<file path="src/rtl/updown_bcd_timer.sv">
// Multi-digit up/down BCD timer with prescaler, load/clear, wrap or saturate
// at the boundaries, and 7-segment (active-low) decode of every digit.
module updown_bcd_timer #(
   parameter int DIGITS   = 2,
   parameter int TICK_DIV = 50000000,
   parameter int BLANK_LZ = 0
) (
   input  logic                  clk,
   input  logic                  rst,
   input  logic                  clr,
   input  logic                  en,
   input  logic                  up,
   input  logic                  wrap,
   input  logic                  load,
   input  logic [4*DIGITS-1:0]   load_val,
   output logic [4*DIGITS-1:0]   bcd,
   output logic [7*DIGITS-1:0]   hex,
   output logic                  tc
);

   localparam int PW = (TICK_DIV > 1) ? $clog2(TICK_DIV) : 1;
   localparam logic [PW-1:0] PRESC_MAX = PW'(TICK_DIV - 1);

   logic [PW-1:0]       presc;
   logic                tick;
   logic [4*DIGITS-1:0] inc_val;
   logic [4*DIGITS-1:0] dec_val;
   logic [4*DIGITS-1:0] clamp_val;
   logic                carry;
   logic                borrow;
   logic                seen_nonzero;

   assign tick = en && (presc == PRESC_MAX);

   // Ripple decimal carry/borrow; a carry or borrow out of the top digit marks a boundary.
   always_comb begin
      inc_val   = bcd;
      dec_val   = bcd;
      clamp_val = load_val;
      carry     = 1'b1;
      borrow    = 1'b1;
      for (int i = 0; i < DIGITS; i++) begin
         if (carry) begin
            if (bcd[4*i +: 4] == 4'd9) begin
               inc_val[4*i +: 4] = 4'd0;
            end else begin
               inc_val[4*i +: 4] = bcd[4*i +: 4] + 4'd1;
               carry = 1'b0;
            end
         end
         if (borrow) begin
            if (bcd[4*i +: 4] == 4'd0) begin
               dec_val[4*i +: 4] = 4'd9;
            end else begin
               dec_val[4*i +: 4] = bcd[4*i +: 4] - 4'd1;
               borrow = 1'b0;
            end
         end
         if (load_val[4*i +: 4] > 4'd9) begin
            clamp_val[4*i +: 4] = 4'd9;
         end
      end
   end

   always_ff @(posedge clk or posedge rst) begin
      if (rst) begin
         presc <= '0;
         bcd   <= '0;
         tc    <= 1'b0;
      end else if (clr) begin
         presc <= '0;
         bcd   <= '0;
         tc    <= 1'b0;
      end else begin
         if (en) begin
            presc <= (presc == PRESC_MAX) ? '0 : presc + PW'(1);
         end
         tc <= 1'b0;
         if (load) begin
            bcd <= clamp_val;
         end else if (tick) begin
            // At a boundary, wrap comes for free from the ripple result; saturate holds.
            if (up) begin
               bcd <= (carry && !wrap) ? bcd : inc_val;
               tc  <= carry;
            end else begin
               bcd <= (borrow && !wrap) ? bcd : dec_val;
               tc  <= borrow;
            end
         end
      end
   end

   function automatic logic [6:0] seg7(input logic [3:0] d);
      case (d)
         4'd0:    return 7'b0000001;
         4'd1:    return 7'b1001111;
         4'd2:    return 7'b0010010;
         4'd3:    return 7'b0000110;
         4'd4:    return 7'b1001100;
         4'd5:    return 7'b0100100;
         4'd6:    return 7'b0100000;
         4'd7:    return 7'b0001101;
         4'd8:    return 7'b0000000;
         4'd9:    return 7'b0000100;
         default: return 7'b1111111;
      endcase
   endfunction

   // Scan from the top digit so a zero is blanked only while nothing nonzero sits above it.
   always_comb begin
      hex          = '1;
      seen_nonzero = 1'b0;
      for (int i = DIGITS - 1; i >= 0; i--) begin
         if ((BLANK_LZ != 0) && (i != 0) && !seen_nonzero && (bcd[4*i +: 4] == 4'd0)) begin
            hex[7*i +: 7] = 7'b1111111;
         end else begin
            hex[7*i +: 7] = seg7(bcd[4*i +: 4]);
         end
         if (bcd[4*i +: 4] != 4'd0) begin
            seen_nonzero = 1'b1;
         end
      end
   end

endmodule

</file>
<file path="config.mk">
export PLATFORM = ihp-sg13g2
export DESIGN_NAME = updown_bcd_timer
export DESIGN_NICKNAME = d
export VERILOG_FILES = /design/src/rtl/updown_bcd_timer.sv
export SDC_FILE = /design/constraint.sdc
export NUM_CORES = 1
export LEC_CHECK = 0
export BUFFER_PORTS_ARGS = -buffer_cell sg13g2_buf_4
export CORE_ASPECT_RATIO = 0.9
export CORE_MARGIN = 30
export CORE_UTILIZATION = 45
export DETAILED_ROUTE_END_ITERATION = 6
export HOLD_SLACK_MARGIN = 0.02
export PLACE_DENSITY_LB_ADDON = 0.05
export SLEW_MARGIN = 20
export SYNTH_ARGS = -nofsm -noshare
export SYNTH_HDL_FRONTEND = slang
export SYNTH_SLANG_ARGS = --single-unit
export TNS_END_PERCENT = 50
</file>
<file path="constraint.sdc">
create_clock -name clk -period 1.8 [get_ports clk]
set_clock_uncertainty 0.1 [all_clocks]
set_input_delay 0.36 -clock clk [delete_from_list [all_inputs] [get_ports clk]]
set_output_delay 0.36 -clock clk [all_outputs]
set_load 0.03 [all_outputs]
</file>
==> Word level (Yosys, flattened, before mapping) <==
Memories as Yosys holds them, arrays and structs flattened.
Index checks and enable logic that the tools add are counted.
{ "classes": {"add_sub_neg": 5, "magnitude_cmp": 2, "n_eq_ne": 6, "n_mux": 27, "reduce_logical": 11} }
{ "ops": {"columns": ["op", "count"], "rows": [
  ["two-way mux 26 bit", 3],
  ["two-way mux 8 bit", 6],
  ["two-way mux 4 bit", 8],
  ["adder 26 x 1 -> 26 bit, second input constant", 1],
  ["equality test 26 bit, second input constant", 1],
  ["two-way mux 1 bit", 10],
  ["adder 4 x 1 -> 4 bit, second input constant", 2],
  ["equality test 4 bit, second input constant", 2],
  ["> comparator 4 bit, second input constant", 2],
  ["zero test 4 bit", 2],
  ["!= test 4 bit, second input constant", 2],
  ["subtractor 4 x 1 -> 4 bit, second input constant", 2],
  ["AND reduction 5 bit", 1],
  ["!= test 4 x 2 -> 1 bit, second input constant", 1],
  ["nonzero test 4 bit", 1],
  ["logical AND 1 bit", 3],
  ["AND reduction 3 bit", 1],
  ["nonzero test 3 bit", 1],
  ["nonzero test 2 bit", 1],
  ["zero test 1 bit", 1]
]} }
{ "word_totals": {"ff_bits": 35, "romBits": 224, "mem_count": 2} }
{ "memory_table": {"columns": ["memory", "depth", "width", "read_ports", "rd_clocked_by_memory_dff", "write_ports", "line", "source"], "rows": [
  ["(name not given)", 16, 7, 1, 0, 0, "95", "case (d)"],
  ["(name not given)", 16, 7, 1, 0, 0, "95", null]
]} }

==> Logic depth before layout (Yosys ltp) <==
Gate-level depths: netlist of run 1.
{ "depth": {"ltp_word": 9, "depth_mapped": 7, "mapped_depth_nobuf": 5} }

==> Worst setup path before layout of run 1 <==
OpenSTA, ideal clock, no wires.
{ "synth_timing": {"kind": "register to output", "startpoint": "register bcd[0]", "endpoint": "output port hex[3]", "t_arrival_ps": 1071, "setup_slack_ps": 269, "stages_incl_launch_ff": 6, "cell_sequence": "dfrbpq_1 buf_1 buf_1 nand2_1 mux2_1 o21ai_1"} }
{ "synth_between": {"elab_chain_cells": 1} }
{ "synth_rtl": {"columns": ["element", "line", "source"], "rows": [
  ["start, declared", "16", "output logic [4*DIGITS-1:0] bcd,"],
  ["start signal, assigned", "80", "bcd <= clamp_val;"],
  ["start signal, assigned", "84", "bcd <= (carry && !wrap) ? bcd : inc_val;"],
  ["start signal, assigned", "87", "bcd <= (borrow && !wrap) ? bcd : dec_val;"],
  ["memory (16 x 7 bit)", null, null],
  ["end, declared", "17", "output logic [7*DIGITS-1:0] hex,"]
]} }
No other way between the ends.

==> Worst setup path after layout of run 1 <==
{ "layout_timing": {"startpoint": "register presc[9]", "endpoint": "register bcd[4]"} }
{ "layout_between": {"elab_chain_cells": 4} }
{ "layout_rtl": {"columns": ["element", "line", "source"], "rows": [
  ["start, declared", "24", "logic [PW-1:0] presc;"],
  ["start signal, assigned", "76", "presc <= (presc == PRESC_MAX) ? '0 : presc + PW'(1);"],
  ["equality test 26 bit", "33", "assign tick = en && (presc == PRESC_MAX);"],
  ["logical AND 1 bit", "33", null],
  ["nonzero test 3 bit (no line)", null, null],
  ["AND reduction 5 bit (no line)", null, null]
]} }
No other way between the ends.
A chain may end at the register's enable or synchronous reset.

==> flow_summary.ini, run 1 <==
[clock_network]
hold_buffers = 0
cts_max_path_buffers = 2
cts_root_buf = buf_4
cts.sinks = 35
ctsResizeCount = 0
worstSkewPairLatency_ns = 0.22
clkTransAtPathRegs_ns = 0.04
cts.htree.levels = 3
cts_tree = done
cts_setup_buffers = 0
cts_buffers = 9

[power_and_ir_drop]
ir_drop_uv = 3539
p_per_area_nw_per_um2 = 343.1
p_leak_uw = 0.2847

[floorplanning]
dieWidth_um = 165.1
dieArea_um2 = 25520
tap_cells = 0
num_rows = 24
design.core.area_um2 = 9493
dieHeight_um = 154.6
start_util_pct = 47.11
ios = 38

[timing]
fin_crit_ns = 1.644
drv_fanout = 0
slew_violations = 0
worst_pin_slew_ns = 0.4331
tns_ns = 0
final-hold-violation-count = 0
max_freq_ghz = 0.6081
period_share_pct = 91.35
relSlewSlack_pct = 82.73
finalSetupViolations = 0
rsz0062_at_grt = false

[final_layout]
multi_input_area_um2 = 2517
drive_gt1_share_pct = 12.99
final_cell_mix = 46 x buf_4, 35 x nor2_1, 35 x dfrbpq_1, 33 x buf_1, 28 x nand2_1
post-route-util_pct = 55.68
layout_commonest_cell = buf_4
antenna_cells = 0
seq_area_um2 = 1715
fillers = 559
syn_to_final_growth_pct = 18.17
nNetsFinal = 397

[yosys]
netlist_instances = 318
synth_cell_types = 28
avgSynthCellArea_um2 = 14.06
synth_fp_nets = 333
ys_seq_elements = 35
ys_warn_count = 1
yosysSeqAreaShare_pct = 38.34
synth_area_um2 = 4472
synth_flop_cell = dfrbpq_1

[place]
place_congestion = 0.5160
dp_hpwl_um = 7259
port_buffers = 37

[outcome]
outcome = completed

[hold_path]
worstHoldStart = clr
hold_class = in -> reg

[setup_path]
crit_start = presc[9]
crit_path_end_kind = register
worstSetupStartpointType = register
reg2reg_slack_ns = 0.16
arrival_ns = 1.66
regToRegStartpoint = presc[9]
critical_path_class = reg -> reg
path_max_fanout = 7
cp_data_required_time_ns = 1.82

[drt]
ant_nets = 0
drt-initial-drc-count = 94
vias_per_cell = 6.177
wl_per_cell_um = 23.56
drc = 0
via_count = 2378
drt-pass1-iter-count = 4
wl_um = 9071

[global_routing]
grt_pass1_vias = 2474
grt_use_total_pct = 4.872
grt_pass1_wl_um = 14190
grt_max_degree = 9
antenna_found_initial = 0
gr-total-overflow = 0

[flow_run]
maxCapViolCount = 0
[synth_stat cells, types with 3 or more instances]
master    count  area, µm²
inv_1        17      92.53
nand4_1      19      206.8
xor2_1       17      246.8
o21ai_1      19      172.4
and4_1        3      43.55
nor3_1       10      90.72
a221oi_1      8      116.1
nand2_1      28      203.2
or2_1         4      36.29
nand3b_1      4      50.80
nor2b_1       4      36.29
nor2_1       35      254.0
nor4_1        5      54.43
buf_1        18      130.6
dfrbpq_1     35       1715
nand3_1      24      217.7
a22oi_1       6      65.09
nand2b_1      9      81.65
mux2_1        6      108.9
and2_1        9      81.65
or3_1         4      50.80
or4_1         6      87.09
a21o_1        9      114.3
xnor2_1       5      72.58
a21oi_1      10      90.72
[registers in the layout, summed over array words and instances, names as in the netlist]
signal,count
bcd,8
tc,1
presc,26
[worst max-delay path, stage by stage, from the launching register on]
cell and delay, ns:
dfrbpq_1 0.21, or4_1 0.22, nor4_1 0.26, nand3_1 0.18, buf_1 0.13, buf_1 0.14, or4_1 0.20, and4_1 0.09
[metal layers]
metal,track usage [%],up-vias,routed length [µm]
Metal3,9.403,18,4550
Metal5,0,-,0
Metal1,-,1284,-
Metal4,0,0,97
Metal2,10.10,1076,4424
[path summary, 6_finish.rpt]
| kind | endpoint | cells after the start |
|---|---|---|
| max | bcd[4] | 7 |
| min | presc[8] | 2 |
| max reg2reg | bcd[4] | 7 |
| min reg2reg | presc[20] | 2 |
| max in group asynchronous | presc[8] | 4 |
| min in group asynchronous | presc[19] | 2 |
[logic make-up (layout without fill, tap and decap cells)]
logic type | count (synthesis) | after routing | share of synthesized area (%)
multiplexers | 6 | 6 | 2.434
AO/OA/AOI/OAI | 52 | 52 | 12.49
XOR/XNOR | 22 | 22 | 7.140
buffers and inverters | 37 | 104 | 5.396
flip-flops | 35 | 35 | 38.34
AND/OR/NAND/NOR | 166 | 166 | 34.20
[power by group]
part | switching [µW] | total, µW | internal [µW]
clock network | 180 | 372 | 191
registers | 19.5 | 1100 | 1080
logic | 195 | 346 | 150
total | 395 | 1810 | 1420
[through the flow]
stage | cells | power, µW | setup slack, ns | area [µm²] | hold WS, ns
floorplan | 318 | 1315 | 0.2694 | 4473 | 0.1805
global placement | 371 | 1455 | 0.1567 | 5127 | 0.1974
detailed placement | 371 | 1458 | 0.1051 | 5127 | 0.2000
CTS | 385 | 1828 | 0.1577 | 5285 | 0.1922
global route | 385 | 1889 | 0.05139 | 5285 | 0.1854
finish | 385 | 1813 | 0.1557 | 5285 | 0.2022
[final cells by class]
class	instances	area share (%)
flip-flops and latches	35	32.44
repair buffers	73	15.21
multi-input cells	246	47.61
inverters	17	1.751
clock buffers	9	2.472
clock inverters	5	0.5149
No activity file was read; power rests on OpenSTA's default activity.
==> inputs of run 2 (changes only) <==
--- a/config.mk
+++ b/config.mk
@@ -5,6 +5,7 @@
 export SDC_FILE = /design/constraint.sdc
 export NUM_CORES = 1
 export LEC_CHECK = 0
+export ABC_AREA = 1
 export BUFFER_PORTS_ARGS = -buffer_cell sg13g2_buf_4
 export CORE_ASPECT_RATIO = 0.9
 export CORE_MARGIN = 30
==> flow_summary.ini, run 2 <==
[setup_path]
crit_chain = nand2_2 -> nor2_2 -> nand3_1 -> nor3_2 -> nand4_1 -> nor3_2 -> nand3_1 -> nor3_2 -> nand2_1 -> nand2_1 -> nor2b_2
path_max_fanout = 3
reg2reg_slack_ns = 0.06
reg2reg_depth = 11
slowest_delay_ns = 0.19
r2r-end = presc[25]
cpMaxStageDelayCell = dfrbpq_1
crit_top_cell = nor3_2
regToRegStartpoint = presc[1]
cp_data_required_time_ns = 1.81
arrival_ns = 1.74
crit_path_end_kind = register
worstSetupStartpointType = register
critical_path_class = reg -> reg

[timing]
max_freq_ghz = 0.5763
rsz0062_at_grt = true
finalSetupViolations = 0
relSlewSlack_pct = 88.98
tns_ns = 0
fin_crit_ns = 1.735
period_share_pct = 96.39
worst_pin_slew_ns = 0.2762
slew_violations = 0
finalWorstSetupSlack_ns = 0.06494
drv_fanout = 0
final-hold-violation-count = 0

[clock_network]
cts_tree = done
cts_root_buf = buf_4
cts_max_path_buffers = 2
hold_buffers = 0
cts.htree.levels = 3
worstSkewPairLatency_ns = 0.23
clkTransAtPathRegs_ns = 0.04
cts.sinks = 35
cts_buffers = 9

[global_routing]
grt_max_degree = 9
grt_pass1_vias = 2203
antenna_found_initial = 0
grt_use_total_pct = 4.825
grt_pass1_wl_um = 13050
gr-total-overflow = 0

[floorplanning]
design.core.area_um2 = 8597
dieWidth_um = 159.3
ios = 38
dieHeight_um = 149.3
tap_cells = 0
dieArea_um2 = 23780
num_rows = 23
start_util_pct = 46.41

[drt]
vias_per_cell = 5.928
ant_nets = 0
via_count = 2229
drt-pass1-iter-count = 4
wl_per_cell_um = 22.50
drt-initial-drc-count = 144
drc = 0
wl_um = 8461

[place]
place_ws_ns = 0.09615
port_buffers = 37
dp_hpwl_um = 6807
place_congestion = 0.4982
dp_cells = 355

[yosys]
synth_fp_nets = 323
avgSynthCellArea_um2 = 12.95
yosysSeqAreaShare_pct = 42.98
synth_flop_cell = dfrbpq_1
synth_top_area_share_pct = 42.98
ys_seq_elements = 35
yosys.area.top_type = dfrbpq_1
synthTopCellsByArea = dfrbpq_1 43%, nand2_1 8.2%, nor2_1 8.0%
synth.most_common_cell = inv_1
ys_warn_count = 1
synth_common_cells = 51 x inv_1, 45 x nand2_1, 44 x nor2_1
netlist_instances = 308
synth_cell_types = 27
synth_area_um2 = 3990

[hold_path]
whs_path_depth = 2
worstHoldStart = presc[6]
hold_class = reg -> reg
min_to = presc[6]

[power_and_ir_drop]
ir_drop_uv = 5376
p_leak_uw = 0.2545
total_power_uw = 1923
p_per_area_nw_per_um2 = 399.3

[final_layout]
largest_reg_flops = 26
top_register = presc
drive_gt1_share_pct = 16.22
syn_to_final_growth_pct = 20.69
reg_top3 = presc (26), bcd (8), tc (1)
final_cells = 376
final_cell_mix = 56 x inv_1, 46 x buf_4, 45 x nand2_1, 44 x nor2_1, 32 x dfrbpq_1
layout_commonest_cell = inv_1
nNetsFinal = 388
antenna_cells = 0

[flow_run]
maxCapViolCount = 0

[outcome]
outcome = completed
-- run 2: cell types whose count changed after synthesis, sizes merged, moves of 13 or more --
cell / before / now
inv: 17 / 51
nand2: 28 / 48
xor2: 17 / 0
buf: 20 / 4
a21oi: 10 / 23
nand4: 19 / 6
-- run 2: routing by layer --
metal,routed length [µm],track usage [%]
Metal2,4365,11.32
Metal3,3959,8.341
Metal4,94,0
Metal5,41,0
-- run 2: how the worst max path moves through the flow --
stage,start,to,slack (ns),cells past startpoint
after floorplan,bcd[1],bcd[4],0.26,11
after CTS,presc[0],presc[25],0.06,11
after detailed placement,presc[0],presc[25],0.1,11
after global placement,presc[0],presc[25],0.15,11
final,presc[1],presc[25],0.06,11
after global routing,presc[0],presc[25],-0.07,11
-- run 2: final cells by class --
cell class                      instances  area (µm²)
Sequential cell                        35        1720
Inverter                               51       277.6
Clock inverter                          5       27.22
Fill cell                             515        3781
Timing Repair Buffer                   58       693.1
Multi-Input combinational cell        218        1967
Clock buffer                            9       130.6
-- run 2: repair_timing --
action                                  in CTS  in global routing
resized for setup                            0                  3
endpoints found under the setup margin       0                  1
setup buffers                                0                  7
-- run 2: report_power, final --
part | total, µW | internal [µW] | switching (µW)
clock | 376 | 191 | 185
sequential | 1110 | 1080 | 26.6
combinational | 437 | 179 | 258
total | 1920 | 1450 | 470
-- run 2: cell families after synthesis --
kind of cell / count (synthesis) / share of synthesized area (%)
flip-flops: 35 / 42.98
multiplexers: 2 / 0.9095
buffers and inverters: 55 / 7.731
AO/OA/AOI/OAI: 62 / 15.28
XOR/XNOR: 4 / 1.455
AND/OR/NAND/NOR: 150 / 31.65
-- run 2: critical path, delay by kind of cell, from the launching register on --
kind | cells | cell delay, ns
flops | 1 | 0.19
simple gates | 11 | 1.31
-- run 2: per-stage QoR --
step                util (%)  hold slack [ns]  instance area [µm²]
floorplan                  -           0.1805                 3990
global placement       53.52           0.2014                 4601
global route           56.02           0.1991                 4815
CTS                    55.36           0.2081                 4759
detailed placement     53.52           0.1981                 4601
finish                 56.02           0.2097                 4815
